--- config.mk ---
export PLATFORM = asap7
export DESIGN_NAME = fnd_scan_controller
export DESIGN_NICKNAME = d
export VERILOG_FILES = /design/src/rtl/fnd_pkg.sv /design/src/rtl/fnd_slot_timer.sv /design/src/rtl/fnd_scan_controller.sv
export SDC_FILE = /design/constraint.sdc
export NUM_CORES = 1
export LEC_CHECK = 0
export BUFFER_PORTS_ARGS = -buffer_cell BUFx4_ASAP7_75t_R
export CORE_ASPECT_RATIO = 1.25
export CORE_MARGIN = 3
export CORE_UTILIZATION = 50
export CORNER = TC
export CTS_BUF_LIST = BUFx16f_ASAP7_75t_R
export CTS_CLUSTER_SIZE = 24
export DETAILED_ROUTE_END_ITERATION = 10
export GPL_ROUTABILITY_DRIVEN = 0
export PLACE_DENSITY_LB_ADDON = 0.2
export SYNTH_ARGS = -nofsm -noshare
export SYNTH_HDL_FRONTEND = slang
export SYNTH_SLANG_ARGS = --single-unit
export TNS_END_PERCENT = 5
--- constraint.sdc ---
# times in ps, capacitances in fF
create_clock -name i_Clk -period 460 [get_ports i_Clk]
set_input_delay 92 -clock i_Clk [delete_from_list [all_inputs] [get_ports i_Clk]]
set_output_delay 92 -clock i_Clk [all_outputs]
set_load 2 [all_outputs]
--- src/rtl/fnd_pkg.sv ---
// Shared types and widths for the 4-digit FND scan controller.
package fnd_pkg;

    typedef enum logic [1:0] {
        OFF   = 2'd0,
        BLANK = 2'd1,
        SHOW  = 2'd2
    } state_t;

    localparam int NUM_DIGITS = 4;
    localparam int DIGIT_W    = 2;
    localparam int BCD_W      = 4;
    localparam int VALUE_W    = NUM_DIGITS * BCD_W;

    function automatic logic [BCD_W-1:0] nibble_of(
        input logic [VALUE_W-1:0] v,
        input logic [DIGIT_W-1:0] d
    );
        return v[{d, 2'b00} +: BCD_W];
    endfunction

`ifdef FND_LZB_EN
    // Digit d is a leading zero when it and every higher nibble are 0.
    function automatic logic is_leading_zero(
        input logic [VALUE_W-1:0] v,
        input logic [DIGIT_W-1:0] d
    );
        logic lz;
        unique case (d)
            2'd1:    lz = (v[15:4] == '0);
            2'd2:    lz = (v[15:8] == '0);
            2'd3:    lz = (v[15:12] == '0);
            default: lz = 1'b0;
        endcase
        return lz;
    endfunction
`endif

endpackage

--- src/rtl/fnd_slot_timer.sv ---
// Digit-slot counter: counts 0..CLK_DIV-1 and flags the blank end and slot end.
module fnd_slot_timer #(
    parameter int CLK_DIV      = 100000,
    parameter int BLANK_CYCLES = 1000
) (
    input  logic clk,
    input  logic reset,
    input  logic clear,
    output logic terminal,
    output logic blank_end
);

    localparam int CNT_W = $clog2(CLK_DIV);

    logic [CNT_W-1:0] count;

    always_ff @(posedge clk) begin
        if (reset || clear || terminal) begin
            count <= '0;
        end else begin
            count <= count + 1'b1;
        end
    end

    assign terminal  = (count == CNT_W'(CLK_DIV - 1));
    assign blank_end = (count == CNT_W'(BLANK_CYCLES - 1));

endmodule

--- src/rtl/fnd_scan_controller.sv ---
// 4-digit FND time-multiplexing sequencer with per-slot blanking.
// Optional leading-zero blanking is enabled by defining FND_LZB_EN.
import fnd_pkg::*;

module fnd_scan_controller #(
    parameter int CLK_DIV      = 100000,
    parameter int BLANK_CYCLES = 1000
) (
    input  logic                 i_Clk,
    input  logic                 i_Reset,
    input  logic                 i_Enable,
    input  logic                 i_Load,
    input  logic [VALUE_W-1:0]   i_Value,
    output logic                 o_Pending,
    output logic [DIGIT_W-1:0]   o_DigitSelect,
    output logic                 o_Blank,
    output logic [BCD_W-1:0]     o_BCD,
    output logic                 o_FrameTick
);

    state_t               state;
    state_t               state_next;
    logic [DIGIT_W-1:0]   digit;
    logic [DIGIT_W-1:0]   digit_next;
    logic [VALUE_W-1:0]   shadow;
    logic [VALUE_W-1:0]   shadow_next;
    logic [VALUE_W-1:0]   display;
    logic [VALUE_W-1:0]   display_next;
    logic                 pending_next;
    logic                 blank_next;
    logic [BCD_W-1:0]     bcd_next;
    logic                 terminal;
    logic                 blank_end;
    logic                 clear;
    logic                 wrap;
    logic                 window;

    assign clear = (state == OFF) || !i_Enable;

    fnd_slot_timer #(
        .CLK_DIV      (CLK_DIV),
        .BLANK_CYCLES (BLANK_CYCLES)
    ) u_timer (
        .clk       (i_Clk),
        .reset     (i_Reset),
        .clear     (clear),
        .terminal  (terminal),
        .blank_end (blank_end)
    );

    always_ff @(posedge i_Clk) begin
        if (i_Reset) begin
            state <= OFF;
            digit <= '0;
        end else begin
            state <= state_next;
            digit <= digit_next;
        end
    end

    always_comb begin
        state_next = state;
        digit_next = digit;
        unique case (state)
            OFF: begin
                if (i_Enable) state_next = BLANK;
            end
            BLANK: begin
                if (!i_Enable) begin
                    state_next = OFF;
                    digit_next = '0;
                end else if (blank_end) begin
                    state_next = SHOW;
                end
            end
            SHOW: begin
                if (!i_Enable) begin
                    state_next = OFF;
                    digit_next = '0;
                end else if (terminal) begin
                    state_next = BLANK;
                    digit_next = digit + 1'b1;
                end
            end
            default: begin
                state_next = OFF;
                digit_next = '0;
            end
        endcase
    end

    // Commits land only at frame boundaries or while dark, so a frame never tears.
    assign wrap   = (state == SHOW) && i_Enable && terminal && (digit == 2'd3);
    assign window = wrap || (state == OFF);

    always_comb begin
        shadow_next  = shadow;
        display_next = display;
        pending_next = o_Pending;
        if (i_Load) begin
            shadow_next = i_Value;
            if (window) begin
                display_next = i_Value;
                pending_next = 1'b0;
            end else begin
                pending_next = 1'b1;
            end
        end else if (window && o_Pending) begin
            display_next = shadow;
            pending_next = 1'b0;
        end
`ifdef FND_LZB_EN
        blank_next = (state_next != SHOW)
                   || is_leading_zero(display_next, digit_next);
`else
        blank_next = (state_next != SHOW);
`endif
        bcd_next = nibble_of(display_next, digit_next);
    end

    always_ff @(posedge i_Clk) begin
        if (i_Reset) begin
            shadow      <= '0;
            display     <= '0;
            o_Pending   <= 1'b0;
            o_Blank     <= 1'b1;
            o_BCD       <= '0;
            o_FrameTick <= 1'b0;
        end else begin
            shadow      <= shadow_next;
            display     <= display_next;
            o_Pending   <= pending_next;
            o_Blank     <= blank_next;
            o_BCD       <= bcd_next;
            o_FrameTick <= wrap;
        end
    end

    assign o_DigitSelect = digit;

endmodule

--- asap7_excerpts/config.mk ---
# Excerpt of asap7/config.mk
# The design's config.mk overrides what is set with ?=.
export DONT_USE_CELLS          = *x1p*_ASAP7* *xp*_ASAP7*
export DONT_USE_CELLS          += SDF* ICG*
export PLACE_DENSITY ?= 0.60
export MIN_ROUTING_LAYER       ?= M2
export MIN_CLK_ROUTING_LAYER   ?= M4
export MAX_ROUTING_LAYER       ?= M7
--- asap7_excerpts/tech.lef ---
# Excerpt of asap7/lef/asap7_tech_1x_201209.lef
LAYER M2
  TYPE ROUTING ;
  DIRECTION HORIZONTAL ;
  WIDTH 0.018 ;
  PITCH 0.045 0.036 ;
END M2
LAYER M3
  TYPE ROUTING ;
  DIRECTION VERTICAL ;
  PITCH 0.036 ;
  WIDTH 0.018 ;
END M3
LAYER M4
  TYPE ROUTING ;
  DIRECTION HORIZONTAL ;
  PITCH 0.048 ;
  WIDTH 0.024 ;
END M4
LAYER M5
  TYPE ROUTING ;
  DIRECTION VERTICAL ;
  PITCH 0.048 ;
  WIDTH 0.024 ;
END M5
LAYER M6
  TYPE ROUTING ;
  DIRECTION HORIZONTAL ;
  PITCH 0.064 ;
  WIDTH 0.032 ;
END M6
LAYER M7
  TYPE ROUTING ;
  DIRECTION VERTICAL ;
  PITCH 0.064 ;
  WIDTH 0.032 ;
  TYPE ROUTING ;
  DIRECTION VERTICAL ;
END M7
# Excerpt of asap7/lef/asap7sc7p5t_28_R_1x_220121a.lef
SITE asap7sc7p5t
  CLASS CORE ;
  SIZE 0.054 BY 0.270 ;
END asap7sc7p5t
--- asap7_excerpts/setRC.tcl ---
# Excerpt of asap7/setRC.tcl
# kohm/um and fF/um, for estimates until the routed wires are extracted.
set_layer_rc -layer M2 -resistance 4.62311E-02 -capacitance 1.84542E-01
set_layer_rc -layer M3 -resistance 3.63251E-02 -capacitance 1.53955E-01
set_layer_rc -layer M4 -resistance 2.03083E-02 -capacitance 1.89434E-01
set_layer_rc -layer M5 -resistance 1.93005E-02 -capacitance 1.71593E-01
set_layer_rc -layer M6 -resistance 1.18619E-02 -capacitance 1.76146E-01
set_layer_rc -layer M7 -resistance 1.25311E-02 -capacitance 1.47030E-01
set_wire_rc -signal -resistance 3.23151E-02 -capacitance 1.73323E-01
set_wire_rc -clock -resistance 5.13971E-02 -capacitance 1.44549E-01
--- asap7_excerpts/cells.lib ---
/* Parts of the Liberty data used for synthesis and timing (excerpt, values as in the source).
   Cells: for some kinds of gate, the type with the most total area after synthesis of run 1. Some
   cells of the worst setup path after layout of run 1 are included. Some of that path's arcs have
   their delay table, in full. Where several tables fit an arc's edges, the slowest sets its delay;
   tables that set no delay on this path are left out. The other tables are samples, cut to their
   first index points. All files have the units and conditions of the first. Other cells, attributes
   and tables are omitted. */
/* asap7/lib/NLDM/asap7sc7p5t_AO_RVT_TT_nldm_211120.lib.gz */
library (asap7sc7p5t_AO_RVT_TT_nldm_211120) {
  delay_model : table_lookup;
  capacitive_load_unit (1,ff);
  leakage_power_unit : "1pW";
  time_unit : "1ps";
  voltage_unit : "1V";
  nom_temperature : 25;
  nom_voltage : 0.7;
  operating_conditions (PVT_0P7V_25C) {
    process : 1;
    temperature : 25;
    voltage : 0.7;
  }
  lu_table_template (delay_template_7x7_x1) {
    variable_1 : input_net_transition;
    variable_2 : total_output_net_capacitance;
  }
  cell (AO221x2_ASAP7_75t_R) {
    area : 0.16038;
    pin (Y) {
      direction : output;
      function : "(A1 * A2) + (B1 * B2) + (C)";
      timing () {
        related_pin : "A2";
        timing_sense : positive_unate;
        timing_type : combinational;
        when : "(A1 * B1 * !B2 * !C)";
        cell_fall (delay_template_7x7_x1) {
          index_1 ("5, 10, 20, 40, 80, 160, 320");
          index_2 ("1.44, 2.88, 5.76, 11.52, 23.04, 46.08, 92.16");
          values ( \
            "35.9629, 40.1167, 46.7532, 57.8033, 77.559, 115.406, 190.374", \
            "37.2838, 41.4479, 48.0524, 59.1116, 78.8731, 116.697, 191.684", \
            "39.5156, 43.6819, 50.3351, 61.3747, 81.1446, 118.98, 193.965", \
            "43.5144, 47.6608, 54.2837, 65.3493, 85.1029, 122.923, 197.909", \
            "50.0467, 54.333, 61.1082, 72.2914, 92.1236, 129.949, 204.947", \
            "59.5582, 64.0497, 71.1947, 82.6038, 102.696, 140.688, 215.649", \
            "72.8474, 77.809, 85.3601, 97.3322, 117.713, 155.99, 230.95" \
          );
        }
      }
    }
    pin (A1) {
      direction : input;
      capacitance : 0.47135;
    }
    pin (A2) {
      direction : input;
      capacitance : 0.437134;
    }
    pin (B1) {
      direction : input;
      capacitance : 0.517559;
    }
    pin (B2) {
      direction : input;
      capacitance : 0.484716;
    }
    pin (C) {
      direction : input;
      capacitance : 0.481283;
    }
  }
}
/* asap7/lib/NLDM/asap7sc7p5t_SEQ_RVT_TT_nldm_220123.lib */
library (asap7sc7p5t_SEQ_RVT_TT_nldm_220123) {
  lu_table_template (delay_template_7x7) {
    variable_1 : input_net_transition;
    variable_2 : total_output_net_capacitance;
  }
  power_lut_template (passive_power_template_7x1) {
    variable_1 : input_transition_time;
  }
  cell (DFFHQNx1_ASAP7_75t_R) {
    area : 0.2916;
    leakage_power () {
      value : 229.737;
    }
    pin (QN) {
      direction : output;
      function : "IQN";
      timing () {
        related_pin : "CLK";
        timing_sense : non_unate;
        timing_type : rising_edge;
        cell_rise (delay_template_7x7) {
          index_1 ("5, 10, 20, 40, 80, 160, 320");
          index_2 ("0.72, 1.44, 2.88, 5.76, 11.52, 23.04, 46.08");
          values ( \
            "46.8856, 51.7585, 59.6949, 73.0025, 96.6372, 142.289, 233.065", \
            "48.6113, 53.4897, 61.4278, 74.7336, 98.3684, 144.016, 234.801", \
            "51.8696, 56.7494, 64.6866, 77.9935, 101.628, 147.28, 238.056", \
            "57.2704, 62.1524, 70.0953, 83.3979, 107.046, 152.682, 243.462", \
            "64.7174, 69.5804, 77.5282, 90.8352, 114.478, 160.117, 250.894", \
            "74.8327, 79.7006, 87.6505, 100.964, 124.6, 170.263, 261.046", \
            "88.0252, 92.9301, 100.866, 114.184, 137.832, 183.475, 274.383" \
          );
        }
      }
    }
    pin (CLK) {
      direction : input;
      capacitance : 0.474736;
      internal_power () {
        when : "(!D * !QN)";
        fall_power (passive_power_template_7x1) {
          index_1 ("5, 10, 20");
          values ( \
            "0.573837, 0.570405, 0.564506" \
          );
        }
      }
    }
    pin (D) {
      direction : input;
      capacitance : 0.558822;
    }
    ff (IQN,IQNN) {
      clocked_on : "CLK";
      next_state : "!D";
    }
  }
}
/* asap7/lib/NLDM/asap7sc7p5t_SIMPLE_RVT_TT_nldm_211120.lib.gz */
library (asap7sc7p5t_SIMPLE_RVT_TT_nldm_211120) {
  lu_table_template (delay_template_7x7_x1) {
    variable_1 : input_net_transition;
    variable_2 : total_output_net_capacitance;
  }
  power_lut_template (power_template_7x7_x1) {
    variable_1 : input_transition_time;
    variable_2 : total_output_net_capacitance;
  }
  cell (AND3x1_ASAP7_75t_R) {
    area : 0.08748;
    leakage_power () {
      value : 100.76;
    }
    pin (Y) {
      direction : output;
      function : "(A * B * C)";
    }
    pin (A) {
      direction : input;
      capacitance : 0.589755;
    }
    pin (B) {
      direction : input;
      capacitance : 0.553015;
    }
    pin (C) {
      direction : input;
      capacitance : 0.55229;
    }
  }
  cell (NAND2x1_ASAP7_75t_R) {
    area : 0.08748;
    leakage_power () {
      value : 91.2355;
    }
    pin (Y) {
      direction : output;
      function : "(!A) + (!B)";
      internal_power () {
        related_pin : "B";
        rise_power (power_template_7x7_x1) {
          index_1 ("5, 10");
          index_2 ("0.72, 1.44");
          values ( \
            "0.193895, 0.201608", \
            "0.186267, 0.19231" \
          );
        }
      }
    }
    pin (A) {
      direction : input;
      capacitance : 0.990183;
    }
    pin (B) {
      direction : input;
      capacitance : 0.990331;
    }
  }
  cell (NOR2x1_ASAP7_75t_R) {
    area : 0.08748;
    pin (Y) {
      direction : output;
      function : "(!A * !B)";
      timing () {
        related_pin : "B";
        timing_sense : negative_unate;
        timing_type : combinational;
        cell_fall (delay_template_7x7_x1) {
          index_1 ("5, 10, 20, 40, 80, 160, 320");
          index_2 ("0.72, 1.44, 2.88, 5.76, 11.52, 23.04, 46.08");
          values ( \
            "7.43746, 9.9339, 14.7059, 24.0768, 42.7838, 80.1094, 154.764", \
            "9.06089, 11.5417, 16.4448, 25.7787, 44.5342, 81.8424, 156.466", \
            "11.6821, 14.8341, 19.867, 29.299, 48.0189, 85.2409, 159.968", \
            "15.2783, 19.5744, 26.2043, 36.3938, 55.0684, 92.5107, 166.811", \
            "20.1884, 25.9605, 35.1044, 48.7026, 69.7167, 107.044, 181.205", \
            "26.9752, 34.8514, 47.2917, 66.0905, 94.0984, 135.964, 210.14", \
            "36.3657, 47.0843, 63.6853, 89.4632, 127.108, 184.665, 268.804" \
          );
        }
      }
    }
    pin (A) {
      direction : input;
      capacitance : 1.00136;
    }
    pin (B) {
      direction : input;
      capacitance : 1.01718;
    }
  }
}
* The excerpt's cells in the synthesized netlist of run 1
** Cells by type
- DFFHQNx1 :: count 60, area of all instances 17.496 sq um
- NAND2x1 :: count 46, area of all instances 4.024 sq um
- AND3x1 :: count 33, area of all instances 2.887 sq um
- NOR2x1 :: count 33, area of all instances 2.887 sq um
- AO221x2 :: count 1, area of all instances 0.160 sq um
- types not in the excerpt (25) :: count 183, area of all instances 16.825 sq um
- all cells :: count 356, area of all instances 44.279 sq um

* Worst setup path after layout of run 1, arc by arc
Extracted parasitics: loads include the wires, and delays are computed at the effective capacitance, not at the whole load.
** Start of the path
- Path kind :: flip-flop to flip-flop
- Clock arrival at the launching flip-flop :: 47.7 ps
** Arc by arc
- DFFHQNx1 :: timing arc CLK->QN, edges rise->rise, input wire delay 0.0 ps, input transition 9.7 ps, load 3.50 fF, arc delay 64.1 ps
- OR5x1 :: timing arc D->Y, edges rise->rise, input wire delay 0.3 ps, input transition 43.1 ps, load 7.72 fF, arc delay 58.8 ps
- NOR2x1 :: timing arc A->Y, edges rise->fall, input wire delay 1.6 ps, input transition 75.4 ps, load 3.89 fF, arc delay 41.0 ps
- AOI21x1 :: timing arc A1->Y, edges fall->rise, input wire delay 0.2 ps, input transition 45.8 ps, load 17.25 fF, arc delay 82.7 ps
- NOR2x1 :: timing arc B->Y, edges rise->fall, input wire delay 5.3 ps, input transition 163.1 ps, load 1.83 fF, arc delay 38.5 ps
- AO21x1 :: timing arc B->Y, edges fall->fall, input wire delay 0.1 ps, input transition 43.9 ps, load 0.94 fF, arc delay 30.4 ps
- OA22x2 :: timing arc B2->Y, edges fall->fall, input wire delay 0.1 ps, input transition 14.0 ps, load 0.79 fF, arc delay 27.1 ps
- AO221x2 :: timing arc A2->Y, edges fall->fall, input wire delay 0.1 ps, input transition 11.7 ps, load 0.62 fF, arc delay 35.3 ps
** End of the path
- Arrival :: 433.3 ps
- Data required time :: 499.4 ps
- Path slack :: 66.1 ps

==> flow_metrics.tcl, run 1 <==
set metrics [dict create \
    synth_top_area_share_pct 39.5 \
    cts_tree "done" \
    ys.flop_type "DFFHQNx1" \
    switching_share_pct 22.5 \
    drtIter0Drc 63 \
    synth-simple-area-share_pct 33.3 \
    ys_ff_latch 60 \
    slowest_delay_ps 83 \
    path_common_cell "NOR2x1" \
    holdBufCountCts 0 \
    netlist_area_um2 44.3 \
    crit_required_ps 499 \
    endpoint_kind "register" \
    num_io_pins 29 \
    dr.pass1.iters 4 \
    fmax_mhz 2540 \
    skew_ps 4.69 \
    finalMaxSlewViolations 0 \
    yosys-top-cells-area "DFFHQNx1 (40%), NAND2x1 (9.1%), AND3x1 (6.5%)" \
    rsz0062_at_grt "false" \
    vias 3056 \
    dieHeight_um 16.5 \
    finalCritPeriodShare_pct 85.6 \
    layout_min_cycle_time_ps 394 \
    grt_max_degree 31 \
    p_seq_share_pct 40.6 \
    portBuffers 28 \
    crit_family "compound AO/OA/AOI/OAI gates" \
    grt_pass1_vias 2897 \
    clkPwrFrac_pct 49.6 \
    worst_pin_slew_ps 163 \
    cts-root-buf "BUFx16f" \
    synth_fa_ha_area_share_pct 0 \
    drc_errors 0 \
    max_slew_margin_pct 49.0 \
    p_int_w 0.000320 \
    mostFrequentLayoutCells "DFFHQNx1 (60), INVx1 (49), NAND2x1 (46), NOR2x1 (33), AND3x1 (33)" \
    yosys.area.top_type "DFFHQNx1" \
    max-vdd-ir-drop_mv 2.86 \
    p_sw_w 0.0000933 \
    cp_num_buf_inv 0 \
    post_cts_resized 0 \
    postRouteAntennaNets 0 \
    drive_gt1_share_pct 26.0 \
    min_path_type "register to register" \
    die_area_um2 238 \
    routed_wirelength_um 834 \
    setup_viol 0 \
    setup_tns_ps 0 \
    dp.cells 446 \
    synth-compound-area-share_pct 18.6 \
    cp_cell_sequence "OR5x1 > NOR2x1 > AOI21x1 > NOR2x1 > AO21x1 > OA22x2 > AO221x2" \
    grt_first_pass_wirelength_um 1340 \
    critPathMaxFanout 18 \
    synth_xor_area_share_pct 0.724 \
    total_leakage_power_nw 44.4 \
    diodes 0 \
    start_util_pct 51.6 \
    ys_seq_area_share_pct 39.5 \
    final_cells 461 \
    wire_per_inst_um 1.81 \
    htreeDepth 3 \
    clockBufferDepth 2 \
    p_comb_share_pct 9.9 \
    via_per_inst 6.63 \
    status "finished, final reports clean" \
    nFillCells 475 \
    maxCapViolCount 0 \
    clk-insertion-delay-late_ps 48 \
    syn_nets 376 \
    critPathSlowestCell "AOI21x1" \
    die_w_um 14.4 \
    synth_comb_area_leader "simple AND/OR/NAND/NOR gates" \
    cts.sinks 60 \
    startpoint_type "register" \
    cts_made_buffers 9 \
    grt_overflow 0 \
    path_class "register to register" \
    yosysWarnings 1 \
    syn_inst 356 \
    hold_viol_final 0 \
    async_flop_share_pct 0 \
    std_cell_rows 38 \
    grt.total_usage_pct 4.34 \
    holdWs_ps 69.0 \
    core_um2 85.9 \
    synth_area_per_cell_um2 0.124 \
    synth.distinct_cells 30 \
    clkTransAtPathRegs_ps 10 \
    post-cts-setup-buffer-count 0 \
    cp_data_arrival_time_ps 433 \
    layout_commonest_cell "DFFHQNx1" \
    area_delta_synth_final_pct 16.2 \
    dp_hpwl_um 621 \
    nets 401 \
    powerDensity_nw_per_um2 8040 \
]
sequential cells by signal, indices dropped and copies added, names as in the netlist:
register	flops
display	16
o_BCD	4
o_DigitSelect	2
shadow	16
state	2
o_Pending	1
o_FrameTick	1
o_Blank	1
u_timer.count	17
synthesized netlist by cell type, types with 5 or more instances:
master and number:
NAND2x1 46, AO21x1 6, BUFx2 16, AOI21x1 5, OR2x2 6, INVx1 46
AO221x1 8, AND3x1 33, AND2x2 13, OR3x1 20, OA21x2 12, OA211x2 11
AND4x1 5, DFFHQNx1 60, NOR2x1 33
logic make-up (layout without fill, tap and decap cells):
group,count (synthesis),after routing
compound gates,65,65
flops,60,60
simple gates,165,165
buf+inv,64,93
xor+xnor,2,2
per-layer routing:
layer	routed length, um	global-route usage (%)	up-vias
M4	65	1.75	26
M6	0	0	0
M5	40	2.04	0
M2	326	8.81	1615
M1	-	-	1262
M7	0	0	-
M3	401	8.53	153
worst paths after layout:
check	startpoint	endpoint	slack (ps)	cells past startpoint
hold / removal	shadow[3]	shadow[3]	69	2
setup reg to reg	u_timer.count[3]	o_BCD[3]	66	7
setup / recovery	u_timer.count[3]	o_BCD[3]	66	7
hold reg to reg	shadow[3]	shadow[3]	69	2
power groups by stage:
stage	Combinational (W)	Sequential [W]	Clock (W)
3_3_place_gp	0.0000406	0.000171	0
2_1_floorplan	0.0000323	0.000170	0
5_1_grt	0.0000430	0.000168	0.000213
6_report	0.0000408	0.000168	0.000205
4_1_cts	0.0000410	0.000168	0.000207
3_5_place_dp	0.0000408	0.000171	0
area by class of cell:
class | instances | area, um^2 | share of cell area [%]
Multi-Input combinational cell | 232 | 23.3 | 45.3
Sequential cell | 60 | 17.5 | 34.0
Timing Repair Buffer | 32 | 3.21 | 6.23
Clock buffer | 9 | 2.89 | 5.61
Tap cell | 76 | 2.22 | 4.31
Inverter | 46 | 2.01 | 3.91
Clock inverter | 6 | 0.321 | 0.623
stage by stage:
| stage | setup WS, ps | total power [W] | cell area (um^2) | utilization (%) |
|---|---|---|---|---|
| 6_report | 66.1 | 0.000414 | 51.5 | 59.9 |
| 5_1_grt | 49.0 | 0.000424 | 51.5 | 59.9 |
| 4_1_cts | 69.4 | 0.000416 | 51.5 | 59.9 |
| 3_5_place_dp | 71.8 | 0.000212 | 48.2 | 56.2 |
| 3_3_place_gp | 74.2 | 0.000211 | 48.2 | 56.2 |
| 2_1_floorplan | 108 | 0.000202 | 44.3 | - |
worst reg2reg max path, stage delays in order (launching register included):
cell      delay, ps
DFFHQNx1         64
OR5x1            59
NOR2x1           43
AOI21x1          83
NOR2x1           44
AO21x1           31
OA22x2           27
AO221x2          35
(Power assumes the default switching activity.)
==> inputs of run 2 (changes only) <==
--- a/config.mk
+++ b/config.mk
@@ -5,16 +5,16 @@
 export SDC_FILE = /design/constraint.sdc
 export NUM_CORES = 1
 export LEC_CHECK = 0
-export BUFFER_PORTS_ARGS = -buffer_cell BUFx4_ASAP7_75t_R
-export CORE_ASPECT_RATIO = 1.25
 export CORE_MARGIN = 3
 export CORE_UTILIZATION = 50
 export CORNER = TC
 export CTS_BUF_LIST = BUFx16f_ASAP7_75t_R
 export CTS_CLUSTER_SIZE = 24
 export DETAILED_ROUTE_END_ITERATION = 10
+export DONT_BUFFER_PORTS = 1
 export GPL_ROUTABILITY_DRIVEN = 0
 export PLACE_DENSITY_LB_ADDON = 0.2
+export SETUP_SLACK_MARGIN = 50.0
 export SYNTH_ARGS = -nofsm -noshare
 export SYNTH_HDL_FRONTEND = slang
 export SYNTH_SLANG_ARGS = --single-unit
==> run 2 against run 1 <==
Effect of this change:
- hold slack worse by 14 ps
- flip-flop and latch count did not move
- clock skew decreased by 1.3 ps
- design area is 5.3% lower
- count of clock-buffer cells in the layout increased by 1
- via count shrank 2.7%
- combinational power fell by 21%
- sequential power about the same
- routed wire length decreased by 0.72%
- critical path depth is the same
- critical path type unchanged
- largest power group unchanged
- highest routed layer unchanged
==> flow_metrics.tcl, run 2 (synthesized netlist as in run 1, its figures left out) <==
set metrics [dict create \
    status "finished, final reports clean" \
    finalMaxSlewViolations 0 \
    diodes 0 \
    grt_overflow 0 \
    powerDensity_nw_per_um2 8710 \
    cts_made_buffers 9 \
    p_seq_share_pct 39.5 \
    area_delta_synth_final_pct 10.0 \
    nFillCells 449 \
    dr.pass1.iters 4 \
    post-cts-setup-buffer-count 0 \
    mostFrequentLayoutCells "DFFHQNx1 (60), INVx1 (47), NAND2x1 (46), NOR2x1 (33), AND3x1 (33)" \
    startpoint "u_timer.count[3]" \
    dieHeight_um 15.4 \
    wire_per_inst_um 1.95 \
    post_cts_resized 0 \
    worst_pin_slew_ps 125 \
    cts.sinks 60 \
    start_util_pct 53.2 \
    clockBufferDepth 2 \
    cts-root-buf "BUFx16f" \
    die_w_um 15.4 \
    holdBufCountCts 0 \
    cts_tree "done" \
    cp_data_arrival_time_ps 429 \
    drive_gt1_share_pct 20.9 \
    max_slew_margin_pct 60.9 \
    core_um2 83.2 \
    htreeDepth 3 \
    wl_m2_um 333 \
    rsz0062_at_grt "false" \
    dp.cells 408 \
    path_class "register to register" \
    grt_max_degree 31 \
    min_path_type "input pin to register" \
    dp_hpwl_um 606 \
    std_cell_rows 33 \
    vias 2974 \
    holdWs_ps 54.6 \
    placed_area_um2 45.2 \
    postRouteAntennaNets 0 \
    largestRegisters "u_timer.count x17, display x16, shadow x16" \
    grt.total_usage_pct 4.13 \
    grt_pass1_vias 2780 \
    crit_required_ps 499 \
    startpoint_type "register" \
    finalCritPeriodShare_pct 84.8 \
    routed_wirelength_um 828 \
    drtIter0Drc 98 \
    endpoint_kind "register" \
    maxCapViolCount 0 \
    num_io_pins 29 \
    hold_viol_final 0 \
    hp-start "i_Reset" \
    wl_m3_um 380 \
    via_per_inst 7.01 \
    wl_m4_um 57 \
    skew_ps 3.39 \
    nets 373 \
    clkPwrFrac_pct 52.9 \
    total_leakage_power_nw 41.0 \
    switching_share_pct 22.0 \
    p_int_w 0.000331 \
    fmax_mhz 2560 \
    regMostFlops "u_timer.count" \
    final_area_um2 48.7 \
    layout_commonest_cell "DFFHQNx1" \
    p_sw_w 0.0000932 \
    p_comb_share_pct 7.6 \
    layout_min_cycle_time_ps 390 \
    max-vdd-ir-drop_mv 3.06 \
    die_area_um2 237 \
    setup_viol 0 \
    finalPower_w 0.000424 \
    portBuffers 0 \
    clkTransAtPathRegs_ps 10 \
    clk-insertion-delay-late_ps 46 \
    final_cells 424 \
    largest_reg_flops 17 \
    setup_tns_ps 0 \
    critPathMaxFanout 19 \
    timing.rr.start "u_timer.count[3]" \
    grt_first_pass_wirelength_um 1310 \
    drc_errors 0 \
]
run 2: cell types whose count changed in the layout (fill, tap and decap cells not counted):
cell,previous run,this run
BUFx3,4,3
BUFx6f,0,1
BUFx4,28,0
INVx2,2,4
INVx1,49,47
BUFx16f,9,10
run 2: layout make-up:
cell class              instances  area (um^2)  area share (%)
flip-flops and latches         60         17.5            35.9
clock buffers                  10         3.21            6.58
repair buffers                  4        0.408           0.838
inverters                      46         2.01            4.13
well taps                      66         1.92            3.95
clock inverters                 6        0.350           0.718
multi-input cells             232         23.3            47.9
run 2: power by group through the flow:
stage	Combinational, W	Clock (W)	Sequential [W]
6_report	0.0000324	0.000224	0.000168
5_1_grt	0.0000341	0.000232	0.000168
4_1_cts	0.0000325	0.000227	0.000168
3_5_place_dp	0.0000323	0	0.000171
3_3_place_gp	0.0000321	0	0.000171
2_1_floorplan	0.0000323	0	0.000170
run 2: stage by stage:
step,util [%],setup WS [ps]
3_5_place_dp,54.2,73.4
2_1_floorplan,-,108
3_3_place_gp,54.2,77.6
5_1_grt,58.5,56.1
4_1_cts,58.5,73.7
6_report,58.5,69.9
run 2: critical path: stages, from the launching register on:
cell and delay, ps:
DFFHQNx1 63, OR5x1 81, NOR2x1 37, AO21x1 73, NAND2x1 29, AO221x1 37, OA22x2 25, AO221x2 35
run 2: path summary, 6_finish.rpt:
kind                      to  cells past startpoint  slack, ps
setup reg to reg    o_BCD[3]                      7         70
hold / removal    display[7]                      1         55
setup / recovery    o_BCD[3]                      7         70
hold reg to reg    shadow[2]                      2         69
run 2: per-layer routing:
metal | track usage (%) | vias up | share of wire [%]
M7 | 0 | - | 0
M6 | 0 | 0 | 0
M5 | 2.20 | 0 | 6.8
M4 | 1.70 | 39 | 6.9
M3 | 7.71 | 123 | 46
M2 | 8.61 | 1605 | 40
M1 | - | 1207 | -
==> inputs of run 3 (changes only) <==
==> constraint.sdc (replaced) <==
# times in ps, capacitances in fF
create_clock -name i_Clk -period 400 [get_ports i_Clk]
set_input_delay 80 -clock i_Clk [delete_from_list [all_inputs] [get_ports i_Clk]]
set_output_delay 80 -clock i_Clk [all_outputs]
set_load 2 [all_outputs]
==> run 3 against run 2 <==
Effect of this change:
- global-route usage grew 0.22 points
- core utilization up 1.1 points
- clock skew grew 2.7 ps
- largest power group unchanged
- via count is 1.9% higher
- die area is the same
- setup slack got worse by 16 ps
- routed wire length grew 3.7%
==> flow_metrics.tcl, run 3 (synthesized netlist as in run 1, its figures left out) <==
set metrics [dict create \
    multiInputGateArea_um2 23.4 \
    max_slew_margin_pct 60.2 \
    dp_hpwl_um 621 \
    worst_pin_slew_ps 127 \
    critPathMaxFanout 6 \
    regArea_um2 17.5 \
    startpoint_type "register" \
    post-route-util_pct 59.6 \
    portBuffers 0 \
    finalCritPeriodShare_pct 86.5 \
    wire_per_inst_um 1.98 \
    mostFrequentLayoutCells "DFFHQNx1 (60), INVx1 (47), NAND2x1 (46), NOR2x1 (33), AND3x1 (33)" \
    grt_max_degree 31 \
    endpoint_kind "register" \
    nFillCells 442 \
    path_class "register to register" \
    setup_tns_ps 0 \
    powerDensity_nw_per_um2 9860 \
    finalMaxSlewViolations 0 \
    maxCapViolCount 0 \
    clkTransAtPathRegs_ps 10 \
    dp_slack_ps 37.3 \
    grt_overflow 0 \
    total_leakage_power_nw 43.0 \
    routed_wirelength_um 859 \
    cts-root-buf "BUFx16f" \
    clockBufferDepth 2 \
    rsz0062_at_grt "true" \
    largestRegisters "u_timer.count x17, display x16, shadow x16" \
    vias 3030 \
    min_path_type "input pin to register" \
    layout_commonest_cell "DFFHQNx1" \
    holdBufCountCts 0 \
    htreeDepth 3 \
    core_um2 83.2 \
    clk-insertion-delay-late_ps 49 \
    skew_ps 6.13 \
    grt_first_pass_wirelength_um 1360 \
    startpoint "u_timer.count[4]" \
    slowest_delay_ps 60 \
    num_io_pins 29 \
    diodes 0 \
    max-vdd-ir-drop_mv 3.46 \
    cts_made_buffers 9 \
    die_area_um2 237 \
    hp-start "i_Reset" \
    die_w_um 15.4 \
    fmax_mhz 2890 \
    grt.total_usage_pct 4.36 \
    std_cell_rows 33 \
    via_per_inst 7.00 \
    grt_pass1_vias 2856 \
    area_delta_synth_final_pct 12.0 \
    worst_slack_ps 54.0 \
    layout_min_cycle_time_ps 346 \
    critPathSlowestCell "OR5x1" \
    cts.sinks 60 \
    status "finished, final reports clean" \
    holdWs_ps 37.5 \
    largest_reg_flops 17 \
    cts_tree "done" \
    drive_gt1_share_pct 23.2 \
    setup_viol 0 \
    timing.rr.start "u_timer.count[4]" \
    cp_cell_sequence "OR5x1 > OR4x1 > AND3x1 > AO21x1 > OR3x2 > AO211x2 > NOR2x1 > AO221x2" \
    dr.pass1.iters 2 \
    cp_data_arrival_time_ps 377 \
    drc_errors 0 \
    regMostFlops "u_timer.count" \
    postRouteAntennaNets 0 \
    start_util_pct 53.2 \
    drtIter0Drc 138 \
    dieHeight_um 15.4 \
    hold_viol_final 0 \
    nets 382 \
    crit_required_ps 431 \
]
-- run 3: changes by cell type in the layout (fill, tap and decap cells not counted), sizes merged --
cell and change:
OR3 +1, BUF +8
-- run 3: power by group --
part	switching [W]	total, W	internal, W	leakage (nW)
logic	0.0000196	0.0000381	0.0000185	24.2
clock network	0.0000840	0.000258	0.000174	5.42
registers	0.00000412	0.000192	0.000188	13.4
-- run 3: layout make-up --
class | count | area share, %
clock inverter | 6 | 0.706
timing repair buffer | 12 | 2.35
tap | 66 | 3.88
sequential | 60 | 35.3
inverter | 46 | 4.06
multi-input combinational | 233 | 47.3
clock buffer | 10 | 6.47
-- run 3: worst paths after layout --
path / cells after the start / end / slack, ps
hold reg to reg: 2 / u_timer.count[2] / 69
setup / recovery: 8 / o_BCD[3] / 54
hold / removal: 1 / display[10] / 37
setup reg to reg: 8 / o_BCD[3] / 54
-- run 3: through the flow --
step                total power [W]  area [um^2]  cells
finish                     0.000489         49.6    433
global route               0.000499         49.6    433
CTS                        0.000490         49.5    432
detailed placement         0.000234         45.9    416
global placement           0.000234         45.9    416
floorplan                  0.000233         44.3    356
-- run 3: what timing repair did --
action | CTS | global route
endpoints found under the setup margin | 4 | 5
cloned | 0 | 1
resized for setup | 4 | 0
pin swaps | 1 | 2
setup buffers | 0 | 0
-- run 3: critical path: cells and delay by family (launching register included) --
kind             cells  cell delay (ps)
AO/OA/AOI/OAI        3               84
flip-flops           1               57
AND/OR/NAND/NOR      5              186
-- run 3: layer usage --
layer	vias to the layer above	track usage, %	routed length (um)
M7	-	0	0
M6	0	0	0
M5	0	2.33	52
M4	37	1.58	74
M3	143	8.70	416
M2	1623	8.57	315
M1	1227	-	-
